### src/rtl/spike_stream_arbiter.sv
`default_nettype none
// ============================================================================
// Module      : spike_stream_arbiter
// Description : Merges N_SRC spike streams into a single stream. Each source
//               has its own FIFO. The start markers (F1FA) and end markers
//               (FAF1) of all sources are aligned, so each timestep produces
//               exactly one merged frame. Spikes are interleaved round-robin.
//               Optional build macro SPIKE_ARB_OFFSET_EN adds
//               src*NEURONS_PER_SRC to each forwarded spike index.
// Revision    : 1.0 - initial release
// ============================================================================
module spike_stream_arbiter #(
  parameter int N_SRC           = 2,
  parameter int DATA_W          = 16,
  parameter int FIFO_DEPTH      = 16,
  parameter int NEURONS_PER_SRC = 256,
  parameter int TIMESTEPS       = 8
) (
  input  logic                    clk,
  input  logic                    rst,
  input  logic [N_SRC*DATA_W-1:0] in_data,
  input  logic [N_SRC-1:0]        in_valid,
  output logic [DATA_W-1:0]       out_data,
  output logic                    out_valid,
  input  logic                    out_ready,
  output logic [3:0]              timestep,
  output logic [N_SRC-1:0]        overflow,
  output logic                    proto_err
);

  localparam int AW    = (FIFO_DEPTH > 1) ? $clog2(FIFO_DEPTH) : 1;
  localparam int SRC_W = (N_SRC > 1) ? $clog2(N_SRC) : 1;

  localparam logic [DATA_W-1:0] c_MARK_START = DATA_W'(16'hF1FA);
  localparam logic [DATA_W-1:0] c_MARK_END   = DATA_W'(16'hFAF1);

`ifdef SPIKE_ARB_OFFSET_EN
  localparam logic c_OFFSET_EN = 1'b1;
`else
  localparam logic c_OFFSET_EN = 1'b0;
`endif

  typedef enum logic [1:0] {
    S_WAIT_START = 2'd0,
    S_EMIT_START = 2'd1,
    S_STREAM     = 2'd2,
    S_EMIT_END   = 2'd3
  } state_t;

  state_t state_q, state_d;

  logic [DATA_W-1:0] out_data_q, out_data_d;
  logic              out_valid_q, out_valid_d;
  logic [3:0]        timestep_q, timestep_d;
  logic [N_SRC-1:0]  overflow_q, overflow_d;
  logic              proto_err_q, proto_err_d;
  logic [SRC_W-1:0]  rr_q, rr_d;

  // FIFO status and head words, one per source
  logic [DATA_W-1:0] head [N_SRC];
  logic [N_SRC-1:0]  empty;
  logic [N_SRC-1:0]  full;
  logic [N_SRC-1:0]  pop;

  // Head classification and arbitration results
  logic [N_SRC-1:0]  is_start;
  logic [N_SRC-1:0]  is_end;
  logic [N_SRC-1:0]  is_spike;
  logic              found;
  logic [SRC_W-1:0]  grant;
  int                cand;
  logic              load_en;
  logic              load;
  logic [DATA_W-1:0] load_word;
  logic [DATA_W-1:0] offset;

  // --------------------------------------------------------------------------
  // Per-source FIFOs. A push onto a full FIFO is still accepted when the same
  // FIFO is being popped in that cycle, since a slot frees up at the edge.
  // --------------------------------------------------------------------------
  for (genvar gi = 0; gi < N_SRC; gi++) begin : g_fifo
    logic [DATA_W-1:0] mem_q [FIFO_DEPTH];
    logic [AW:0]       wr_ptr_q, wr_ptr_d;
    logic [AW:0]       rd_ptr_q, rd_ptr_d;
    logic              push;

    assign empty[gi] = (wr_ptr_q == rd_ptr_q);
    assign full[gi]  = (wr_ptr_q[AW-1:0] == rd_ptr_q[AW-1:0]) &&
                       (wr_ptr_q[AW] != rd_ptr_q[AW]);
    assign head[gi]  = mem_q[rd_ptr_q[AW-1:0]];
    assign push      = in_valid[gi] && (!full[gi] || pop[gi]);

    // Pointer advance on push/pop
    always_comb begin
      wr_ptr_d = wr_ptr_q;
      rd_ptr_d = rd_ptr_q;
      if (push)    wr_ptr_d = wr_ptr_q + (AW+1)'(1);
      if (pop[gi]) rd_ptr_d = rd_ptr_q + (AW+1)'(1);
    end

    // Pointer registers; reset flushes the FIFO
    always_ff @(posedge clk) begin
      if (rst) begin
        wr_ptr_q <= '0;
        rd_ptr_q <= '0;
      end else begin
        wr_ptr_q <= wr_ptr_d;
        rd_ptr_q <= rd_ptr_d;
      end
    end

    // Storage write; contents are don't-care once the pointers are reset
    always_ff @(posedge clk) begin
      if (push) mem_q[wr_ptr_q[AW-1:0]] <= in_data[gi*DATA_W +: DATA_W];
    end
  end

  // --------------------------------------------------------------------------
  // Frame FSM, round-robin arbiter and output register next-state logic
  // --------------------------------------------------------------------------
  always_comb begin
    state_d     = state_q;
    out_data_d  = out_data_q;
    out_valid_d = out_valid_q;
    timestep_d  = timestep_q;
    proto_err_d = proto_err_q;
    rr_d        = rr_q;
    pop         = '0;
    load        = 1'b0;
    load_word   = '0;
    found       = 1'b0;
    grant       = '0;
    cand        = 0;
    is_start    = '0;
    is_end      = '0;
    is_spike    = '0;

    // The output register may take a new word when empty or being drained
    load_en = !out_valid_q || out_ready;

    for (int i = 0; i < N_SRC; i++) begin
      is_start[i] = !empty[i] && (head[i] == c_MARK_START);
      is_end[i]   = !empty[i] && (head[i] == c_MARK_END);
      is_spike[i] = !empty[i] && (head[i] != c_MARK_START) && (head[i] != c_MARK_END);
    end

    // First source holding a spike at or after the round-robin pointer
    for (int k = 0; k < N_SRC; k++) begin
      cand = int'(rr_q) + k;
      if (cand >= N_SRC) cand = cand - N_SRC;
      if (!found && is_spike[cand]) begin
        found = 1'b1;
        grant = SRC_W'(cand);
      end
    end

    offset = c_OFFSET_EN ? DATA_W'(int'(grant) * NEURONS_PER_SRC) : '0;

    case (state_q)
      S_WAIT_START: begin
        if (&is_start) begin
          pop     = '1;
          state_d = S_EMIT_START;
        end else begin
          // Anything other than a start marker here is out of protocol
          pop = is_spike | is_end;
          if (|pop) proto_err_d = 1'b1;
        end
      end

      S_EMIT_START: begin
        if (load_en) begin
          load      = 1'b1;
          load_word = c_MARK_START;
          state_d   = S_STREAM;
        end
      end

      S_STREAM: begin
        // A stray start marker mid-frame is discarded
        pop = is_start;
        if (|is_start) proto_err_d = 1'b1;
        if (load_en && found) begin
          pop[grant] = 1'b1;
          load       = 1'b1;
          load_word  = head[grant] + offset;
          rr_d       = (grant == SRC_W'(N_SRC-1)) ? '0 : grant + SRC_W'(1);
        end else if (&is_end) begin
          pop     = '1;
          state_d = S_EMIT_END;
        end
      end

      S_EMIT_END: begin
        if (load_en) begin
          load       = 1'b1;
          load_word  = c_MARK_END;
          timestep_d = (timestep_q == 4'(TIMESTEPS-1)) ? 4'd0 : timestep_q + 4'd1;
          state_d    = S_WAIT_START;
        end
      end

      default: state_d = S_WAIT_START;
    endcase

    if (load_en) begin
      out_valid_d = load;
      if (load) out_data_d = load_word;
    end

    overflow_d = overflow_q | (in_valid & full & ~pop);
  end

  // State, output and sticky flag registers
  always_ff @(posedge clk) begin
    if (rst) begin
      state_q     <= S_WAIT_START;
      out_data_q  <= '0;
      out_valid_q <= 1'b0;
      timestep_q  <= 4'd0;
      overflow_q  <= '0;
      proto_err_q <= 1'b0;
      rr_q        <= '0;
    end else begin
      state_q     <= state_d;
      out_data_q  <= out_data_d;
      out_valid_q <= out_valid_d;
      timestep_q  <= timestep_d;
      overflow_q  <= overflow_d;
      proto_err_q <= proto_err_d;
      rr_q        <= rr_d;
    end
  end

  assign out_data  = out_data_q;
  assign out_valid = out_valid_q;
  assign timestep  = timestep_q;
  assign overflow  = overflow_q;
  assign proto_err = proto_err_q;

endmodule
`default_nettype wire

### config.mk
export PLATFORM = ihp-sg13g2
export DESIGN_NAME = spike_stream_arbiter
export DESIGN_NICKNAME = d
export VERILOG_FILES = /design/src/rtl/spike_stream_arbiter.sv
export SDC_FILE = /design/constraint.sdc
export NUM_CORES = 1
export LEC_CHECK = 0
export ABC_AREA = 1
export BUFFER_PORTS_ARGS = -buffer_cell sg13g2_buf_4
export CORE_MARGIN = 30
export CORE_UTILIZATION = 40
export DETAILED_ROUTE_END_ITERATION = 10
export GPL_TIMING_DRIVEN = 0
export SYNTH_ARGS = -nofsm -noshare
export SYNTH_HDL_FRONTEND = slang
export SYNTH_SLANG_ARGS = --single-unit
### constraint.sdc
create_clock -name clk -period 2.6 [get_ports clk]
set_input_delay 0.26 -clock clk [delete_from_list [all_inputs] [get_ports clk]]
set_output_delay 0.26 -clock clk [all_outputs]
set_load 0.05 [all_outputs]
# Yosys cells after proc, flatten, opt, wreduce, memory -nomap -nowiden
# Memory sizes are Yosys's and may differ from the RTL's. A register that Yosys moved wholly into a read port is not among the register bits.
# Index checks and enable logic that the tools add are counted.
[totals]
elab_cells = 144
out_inout_bits = 24
mem_bits_rw = 512
mem_count = 2
inputBits = 37
reg_bits = 47
[op_classes]
eq_ne = 26
magnitude_cmp = 7
bitwise_logic = 7
muxes = 46
n_addsub = 9
reduce_logical = 36
[memory_table]
columns = ["memory", "depth", "word_bits", "rd", "rd_ports_with_merged_regs", "write_ports", "line", "text"]
rows = [
  ["g_fifo[0].mem_q", 16, 16, 1, 1, 1, "82", "logic [DATA_W-1:0] mem_q [FIFO_DEPTH];"],
  ["g_fifo[1].mem_q", 16, 16, 1, 1, 1, "82", ""],
]
[ops]
columns = ["operator", "count"]
rows = [
  ["$eq A16 B16 Y1 const B", 4],
  ["$lt A32 B3 Y1 const B", 2],
  ["$mux W16", 4],
  ["$mux W32", 2],
  ["$ne A16 B16 Y1 const B", 4],
  ["$pmux W16 S3", 1],
  ["$mux W1", 21],
  ["$add A5 B1 Y5 const B", 4],
  ["$mux W4", 5],
  ["$mux W2", 8],
  ["$ne A2 B2 Y1 const B", 8],
  ["$logic_and A1 B1 Y1", 15],
  ["$eq A5 B5 Y1", 2],
  ["$reduce_and A2 Y1", 5],
  ["$eq A4 B4 Y1", 2],
  ["$pmux W2 S4", 1],
  ["$logic_not A1 Y1", 6],
  ["$or A2 B2 Y2", 3],
  ["$reduce_or A2 Y1", 3],
  ["$reduce_and A5 Y1", 1],
  ["$add A4 B1 Y4 const B", 1],
  ["$and A2 B2 Y2", 2],
  ["$eq A2 B2 Y1 const B", 2],
  ["$eq A4 B3 Y1 const B", 1],
  ["19 further kinds", 24],
]

# Logic depth before layout (Yosys ltp)
# Gate-level depths: netlist (run 1).
[logic_depth]
ltp_word = 22
ltp_mapped = 32
ltp_nobuf = 26

# Least setup slack after synthesis (run 1)
# No wires, ideal clock.
[synth_timing]
path_kind = "register to register"
start = "reg (tool-made name)"
end = "mem g_fifo[0].mem_q[7][10]"
synth_period_minus_slack_ns = 2.174
t_required_ns = 2.483
t_arrival_ns = 2.057
path_slack_ns = 0.426
n_path_buf = 8
setup_time_ns = 0.117
stages_incl_launch_ff = 27
cell_sequence = "dfrbpq_1 buf_16 buf_16 buf_16 buf_8 nand3_1 nand3_1 nor2b_1 nor2_2 nor2_1 nand2_2 nor2_2 nand2_2 or3_1 nand2_2 nand2_2 nand2_2 nand2_2 nand3_1 buf_4 buf_16 nand3_1 nor2_2 buf_8 buf_16 nand2_2 nand2_1"
[synth_rtl]
columns = ["element", "line"]
rows = [
  ["to (decl)", "82"],
]

==> results_dict.tcl, run 1 <==
set metrics [dict create \
    crit_path_top_delay_cell "dfrbpq_2" \
    worst_pin_slew_ns 0.398 \
    clkSinkCount 567 \
    post-route-drc-count 0 \
    first_pass_iters 5 \
    fillers 8279 \
    min_period_ns 3.19 \
    die_area_um2 199000 \
    wl_metal3_um 75500 \
    setup_viol 551 \
    critical_path_class "reg -> reg" \
    hold_path.class "in -> reg" \
    worstPathRequired_ns 2.83 \
    layout_common_cells "nand2_1 (1277), nand2_2 (621), tiehi (567)" \
    drive_gt1_share_pct 27.2 \
    vdd_drop_max_mv 15.2 \
    power_mw 29.6 \
    grt_setup_unrepaired "yes" \
    cpMostUsedCell "buf_1" \
    rrSetupSlack_ns -0.59 \
    ys.flop_type "dfrbpq_1" \
    gp_congestion 0.489 \
    fmax_mhz 314 \
    synthCells 4012 \
    die_h_um 447 \
    io_buffers 25 \
    tap-cell-count 0 \
    cp.arrival_ns 3.41 \
    critPathLaunchType "flop" \
    fin_ws_ns -0.589 \
    ys_types 33 \
    skew_ns 0.0116 \
    yosysWarnings 1 \
    drt-total-wl_um 167000 \
    grt_use_total_pct 10.5 \
    die_w_um 447 \
    synth_area_um2 59800 \
    drt_iter0_markers 1900 \
    tns_ns -218.60 \
    grt_pass1_vias 28800 \
    ant_nets 0 \
    drv_slew 0 \
    dp_cells 4823 \
    grt_pass1_wl_um 235000 \
    initial_core_util_pct 40.1 \
    p_leak_nw 5050 \
    worstPathMaxFanout 8 \
    violations "max-fanout violations, negative setup slack" \
    vias 29400 \
    num_rows 102 \
    grt_overflow 0 \
    slowest_delay_ns 0.22 \
    clkTransAtPathRegs_ns 0.03 \
    antenna_found_initial 1 \
    wl_metal2_um 80700 \
    grt_max_degree 17 \
    instances_no_fill 5179 \
    cts_tree "done" \
    cts.path.max_buffers 3 \
    status "finished, violations left" \
    crit_path_end_kind "flop" \
    drv_fanout 1 \
    cts_root_buffer "buf_16" \
    seq_area_frac_synth_pct 46.5 \
    ys_ff_latch 567 \
    post-route-period-util_pct 123 \
    maxCapViolations 0 \
    antenna_cells 0 \
    wl_metal4_um 10600 \
    syn_to_final_growth_pct 31.2 \
    slew_headroom_pct 84.1 \
    h-tree-depth 4 \
    path_buf_inv 27 \
    hold_buffers 0 \
    cts_buffers 88 \
    cp_top_family "buffers and inverters" \
    powerDensity_nw_per_um2 377 \
    dp_hpwl_um 125000 \
    io_pins 61 \
    clk_latency_ns 0.35 \
    layout.nets 5208 \
    fp.coreArea_um2 149000 \
    hold_viol 0 \
    final_common_cell "nand2_1" \
    wl_per_cell_um 32.3 \
    syn_area_per_cell_um2 14.9 \
    vias_per_cell 5.67 \
]
[what timing repair did]
action                     CTS  global route
gates resized for setup    682           304
setup buffers              190           110
pin swaps                  106            99
setup endpoints to repair  562           560
[cell usage after synthesis (all sizes together) (3+ instances only)]
cell	n	area share, %
buf	349	11
nand2b	135	2.1
nand3b	55	1.2
dfrbpq	567	46
nand3	302	4.6
nor3	18	0.27
nand2	1898	25
xor2	11	0.27
xnor2	9	0.22
o21ai	99	1.5
nor2	181	2.4
nor4	3	0.055
inv	181	1.8
nand4	31	0.56
a21oi	107	1.6
nor2b	59	1.0
[kinds of logic after synthesis]
group / count (synthesis) / synth area share, %
compound gates: 209 / 3.20
xor+xnor: 20 / 0.485
buf+inv: 530 / 12.8
flops: 567 / 46.5
other cells: 1 / 0.0121
simple gates: 2685 / 37.1
[state kept, by name, indices dropped and copies added, names as in the netlist, named ones only]
register,cells
overflow,2
out_valid,1
g_fifo.wr_ptr_q,10
out_data,16
g_fifo.rd_ptr_q,10
state_q,2
proto_err,1
timestep,4
g_fifo.mem_q,512
rr_q,1
[layer usage]
layer,vias to the layer above,part of all wire [%],GRT usage [%]
Metal5,-,0.26,0.0789
Metal4,40,6.4,0.860
Metal3,1062,45,17.6
Metal2,13700,48,24.2
Metal1,14600,-,-
[through the flow]
| stage | hold slack [ns] | util (%) | worst slack (ns) | cell area (µm²) |
|---|---|---|---|---|
| after CTS | 0.0409 | 51.0 | -0.489 | 75900 |
| after floorplan | 0.268 | - | 0.426 | 63900 |
| after global routing | 0.0408 | 52.7 | -0.832 | 78500 |
| after detailed placement | 0.279 | 44.2 | -2.01 | 65900 |
| after global placement | 0.270 | 43.1 | -0.427 | 64300 |
| final | 0.132 | 52.7 | -0.589 | 78500 |
[worst register-to-register path, delay by kind of cell (launching register included)]
family / cells / stage delay (ns)
AOI/OAI and AO/OA: 1 / 0.11
buffers and inverters: 27 / 2.08
DFF: 1 / 0.22
and+or+nand+nor: 6 / 0.63
[area by class of cell]
cell class / instances / area, µm² / area share, %
Clock inverter: 1 / 5.44 / 0.00694
Clock buffer: 97 / 4400 / 5.61
Multi-Input combinational cell: 2914 / 25700 / 32.7
Timing Repair Buffer: 508 / 8360 / 10.7
Sequential cell: 567 / 27800 / 35.4
Inverter: 181 / 1080 / 1.38
Buffer: 344 / 7030 / 8.96
Tie cell: 567 / 4120 / 5.24
[final timing paths]
path,startpoint,endpoint,cells past startpoint
hold reg to reg,g_fifo[1].mem_q[14][13],g_fifo[1].mem_q[14][13],2
setup reg to reg,flop,out_data[13],34
setup / recovery,flop,out_data[13],34
hold / removal,rst,g_fifo[1].wr_ptr_q[1],4
[power by group]
part | switching, mW | total [mW] | internal, mW
Combinational | 4.62 | 8.33 | 3.70
Clock | 2.84 | 8.26 | 5.42
Sequential | 0.285 | 13.0 | 12.7
Total | 7.75 | 29.6 | 21.8
(Power assumes the default switching activity.)
==> run 2: changes to the inputs <==
Settings changed: ABC_CLOCK_PERIOD_IN_PS set to 2600, BUFFER_PORTS_ARGS -buffer_cell sg13g2_buf_4 to not set, DONT_BUFFER_PORTS set to 1.
==> results_dict.tcl, run 2 (same netlist as run 1, synthesis figures left out) <==
set metrics [dict create \
    status "finished, violations left" \
    violations "max-fanout violations, negative setup slack" \
    crit_path_top_delay_cell "buf_2" \
    min_period_ns 3.14 \
    cpMostUsedCell "nand2_2" \
    die_w_um 447 \
    cp.arrival_ns 3.36 \
    vias_per_cell 5.71 \
    wl_per_cell_um 32.9 \
    cts.path.max_buffers 3 \
    grt_setup_unrepaired "yes" \
    grt_use_total_pct 10.6 \
    clkTransAtPathRegs_ns 0.03 \
    largest_reg_flops 512 \
    drv_slew 0 \
    post-route-period-util_pct 121 \
    ant_nets 0 \
    worstPathRequired_ns 2.82 \
    wl_metal3_um 74600 \
    grt_pass1_wl_um 236000 \
    powerDensity_nw_per_um2 370 \
    tns_ns -219.33 \
    drive_gt1_share_pct 31.6 \
    post-route-drc-count 0 \
    h-tree-depth 4 \
    drt-total-wl_um 169000 \
    die_h_um 447 \
    hold_viol 0 \
    instances_no_fill 5139 \
    io_buffers 0 \
    antenna_found_initial 0 \
    fmax_mhz 319 \
    worstPathMaxFanout 8 \
    drt_iter0_markers 1840 \
    setup_viol 551 \
    vias 29300 \
    syn_to_final_growth_pct 32.8 \
    dp_hpwl_um 124000 \
    hold_buffers 0 \
    critical_path_class "reg -> reg" \
    multi_input_area_um2 26500 \
    wl_metal2_um 82500 \
    vdd_drop_max_mv 15.6 \
    cts_buffers 88 \
    slowest_delay_ns 0.19 \
    skew_ns 0.0255 \
    worst_pin_slew_ns 0.429 \
    cts_tree "done" \
    tap-cell-count 0 \
    drv_fanout 1 \
    io_pins 61 \
    hold_path.class "in -> reg" \
    wl_metal4_um 11500 \
    layout_common_cells "nand2_1 (1059), nand2_2 (839), tiehi (567)" \
    cts_root_buffer "buf_16" \
    clk_latency_ns 0.35 \
    gp_congestion 0.501 \
    first_pass_iters 5 \
    slew_headroom_pct 82.9 \
    fin_ws_ns -0.537 \
    clkSinkCount 567 \
    maxCapViolations 0 \
    antenna_cells 0 \
    fp.coreArea_um2 149000 \
    ff_latch_area_um2 27800 \
    grt_max_degree 17 \
    initial_core_util_pct 40.1 \
    crit_path_end_kind "flop" \
    grt_pass1_vias 28800 \
    num_rows 102 \
    critPathLaunchType "flop" \
    grt_overflow 0 \
    dp_cells 4798 \
    final_common_cell "nand2_1" \
    routed.top_layer "Metal5" \
    layout.nets 5168 \
    die_area_um2 199000 \
    p_leak_nw 5020 \
    fillers 8203 \
]
[run 2: cell types whose count changed in the layout (fill, tap and decap cells not counted), moves of 2 or more]
cell     change
buf_1       -43
nor3_1       +3
nand2_1    -218
nand2_2    +218
buf_2        -4
buf_4       -22
nor2b_1      +2
buf_8       +22
nor3_2       -3
buf_16       +7
nor2b_2      -2
[run 2: path summary, 6_finish.rpt]
kind | cells past startpoint | startpoint | end | slack (ns)
worst min register to register | 2 | g_fifo[1].mem_q[14][8] | g_fifo[1].mem_q[14][8] | 0.28
worst max register to register | 34 | flop | g_fifo[0].mem_q[7][15] | -0.54
worst min-delay path | 3 | in_data[11] | g_fifo[0].mem_q[7][11] | 0.15
worst max-delay path | 34 | flop | g_fifo[0].mem_q[7][15] | -0.54
[run 2: power breakdown]
part | total, mW | switching (mW) | internal, mW
logic | 8.09 | 4.53 | 3.56
registers | 13.0 | 0.302 | 12.7
clock network | 8.30 | 2.88 | 5.42
[run 2: stage by stage]
step           hold WS [ns]  area, µm²  utilization (%)  power, mW  worst slack [ns]
6_report              0.145      79400             53.3       29.4            -0.537
5_1_grt              0.0269      79400             53.3       30.4            -0.769
4_1_cts              0.0412      77100             51.7       29.0            -0.431
3_5_place_dp          0.281      65500             44.0       19.5             -1.85
3_3_place_gp          0.278      63900             42.9       19.1            -0.398
2_1_floorplan         0.268      63900                -       17.1             0.426
[run 2: worst max-delay path: cells and delay by family (launching register included)]
kind | cells | cell delay, ns
AND/OR/NAND/NOR | 19 | 1.26
flip-flops | 1 | 0.18
buffers and inverters | 15 | 1.58
[run 2: per-layer routing]
layer,up-vias,track usage (%)
Metal5,-,0.0285
Metal4,24,1.20
Metal3,1101,17.3
Metal2,13600,24.6
Metal1,14600,-
[run 2: final cells by class]
cell class,count,share of cell area [%]
buffer,340,8.64
clock buffer,97,5.54
clock inverter,1,0.00686
inverter,181,1.36
multi-input combinational,2914,33.3
sequential,567,35.0
tie,567,5.18
timing repair buffer,472,11.0
[run 2: repair_timing]
action,CTS,global route
setup buffers,215,76
resized for setup,919,351
setup endpoints to repair,562,560
gates cloned,0,0
pin swaps,183,120
==> run 3: changes to the inputs <==
--- a/config.mk
+++ b/config.mk
@@ -14,2 +14,3 @@
 export GPL_TIMING_DRIVEN = 0
+export MAX_ROUTING_LAYER = Metal4
 export SYNTH_ARGS = -nofsm -noshare
==> constraint.sdc (replaced) <==
create_clock -name clk -period 2.6 [get_ports clk]
set_input_delay 0.13 -clock clk [delete_from_list [all_inputs] [get_ports clk]]
set_output_delay 0.13 -clock clk [all_outputs]
set_load 0.05 [all_outputs]
==> results_dict.tcl, run 3 (same netlist as run 1, synthesis figures left out) <==
set metrics [dict create \
    multi_input_area_um2 26700 \
    dp_cells 4798 \
    wl_per_cell_um 32.8 \
    routed.top_layer "Metal4" \
    crit_path_top_delay_cell "nand3_1" \
    worstPathRequired_ns 2.83 \
    min_period_ns 3.14 \
    antenna_found_initial 1 \
    hold_viol 0 \
    cts_buffers 88 \
    first_pass_iters 5 \
    grt_pass1_wl_um 237000 \
    gp_congestion 0.619 \
    grt_pass1_vias 29200 \
    dp_hpwl_um 124000 \
    antenna_cells 0 \
    fmax_mhz 319 \
    fp.coreArea_um2 149000 \
    violations "max-fanout violations, negative setup slack" \
    clk_latency_ns 0.36 \
    slowest_delay_ns 0.19 \
    vias_per_cell 5.68 \
    initial_core_util_pct 40.1 \
    fillers 8098 \
    skew_ns 0.0261 \
    dpl_worst_slack_ns -1.85 \
    cts_root_buffer "buf_16" \
    syn_to_final_growth_pct 35.1 \
    clkSinkCount 567 \
    cp.arrival_ns 3.37 \
    post-route-period-util_pct 121 \
    post-route-drc-count 0 \
    wl_metal2_um 82800 \
    p_leak_nw 4970 \
    grt_use_total_pct 14.6 \
    min_from "in_data[19]" \
    io_pins 61 \
    instances_no_fill 5182 \
    drv_slew 0 \
    powerDensity_nw_per_um2 365 \
    num_rows 102 \
    clkTransAtPathRegs_ns 0.02 \
    hold_path.class "in -> reg" \
    final_common_cell "nand2_1" \
    drv_fanout 1 \
    cpMostUsedCell "nand2_2" \
    crit_path_end_kind "flop" \
    fin_area_um2 80800 \
    worst_pin_slew_ns 0.404 \
    cts_tree "done" \
    grt_overflow 0 \
    wl_metal4_um 12100 \
    critPathLaunchType "flop" \
    wl_metal3_um 75200 \
    layout.nets 5211 \
    die_area_um2 199000 \
    status "finished, violations left" \
    die_h_um 447 \
    grt_max_degree 17 \
    slew_headroom_pct 83.9 \
    layout_common_cells "nand2_1 (997), nand2_2 (901), tiehi (567)" \
    io_buffers 0 \
    critical_path_class "reg -> reg" \
    ff_latch_area_um2 27800 \
    path_buf_inv 15 \
    h-tree-depth 4 \
    vdd_drop_max_mv 15.8 \
    tap-cell-count 0 \
    largest_reg_flops 512 \
    grt_setup_unrepaired "yes" \
    fin_ws_ns -0.539 \
    drt_iter0_markers 1935 \
    cts.path.max_buffers 3 \
    ant_nets 0 \
    worstPathMaxFanout 8 \
    cp_top_family "buffers and inverters" \
    postPlaceCellArea_um2 65500 \
    setup_viol 551 \
    drt-total-wl_um 170000 \
    die_w_um 447 \
    maxCapViolations 0 \
    vias 29400 \
    drive_gt1_share_pct 32.8 \
]
run 3: cell types whose count changed in the layout (fill, tap and decap cells not counted), sizes merged:
cell / before / now
buf: 909 / 925
dlygate4sd3: 0 / 27
run 3: per-layer routing:
metal	global-route usage, %	vias up
Metal3	17.4	1124
Metal2	24.5	13700
Metal5	-	-
Metal1	-	14600
Metal4	1.31	0
run 3: where the power goes:
| part | switching (mW) | internal (mW) |
|---|---|---|
| sequential | 0.307 | 12.7 |
| clock | 2.87 | 5.42 |
| combinational | 4.57 | 3.61 |
| total | 7.75 | 21.7 |
run 3: cell type report:
class / instances / area share (%)
Buffer: 342 / 8.61
Clock inverter: 1 / 0.00674
Clock buffer: 97 / 5.45
Tie cell: 567 / 5.09
Timing Repair Buffer: 513 / 12.1
Multi-Input combinational cell: 2914 / 33.0
Inverter: 181 / 1.33
Sequential cell: 567 / 34.4
run 3: worst reg2reg max path, delay by kind of cell (launching register included):
kind / cells / stage delay, ns
buffers and inverters: 15 / 1.60
and+or+nand+nor: 17 / 1.23
DFF: 1 / 0.17
run 3: metrics by stage:
stage,hold WS [ns],utilization [%],power [mW],TNS (ns)
after floorplan,0.268,-,17.1,0
after global placement,0.278,42.9,19.1,-131.81
after CTS,0.000340,52.0,29.0,-175.14
final,0.0577,54.2,29.5,-222.13
after global routing,0.00476,54.2,30.5,-337.56
after detailed placement,0.281,44.0,19.5,-843.26
run 3: final timing paths:
kind	to	slack (ns)	depth (start not counted)
setup / recovery	g_fifo[0].mem_q[0][7]	-0.54	32
hold / removal	g_fifo[1].mem_q[11][3]	0.06	3
setup reg to reg	g_fifo[0].mem_q[0][7]	-0.54	32
hold reg to reg	g_fifo[1].mem_q[14][8]	0.28	2
run 3: timing repair:
action,in CTS,in global routing
setup buffers,215,91
gates resized for setup,919,449
pin swaps,183,132
hold endpoints to repair,111,2
endpoints found under the setup margin,562,560
hold buffers,26,1
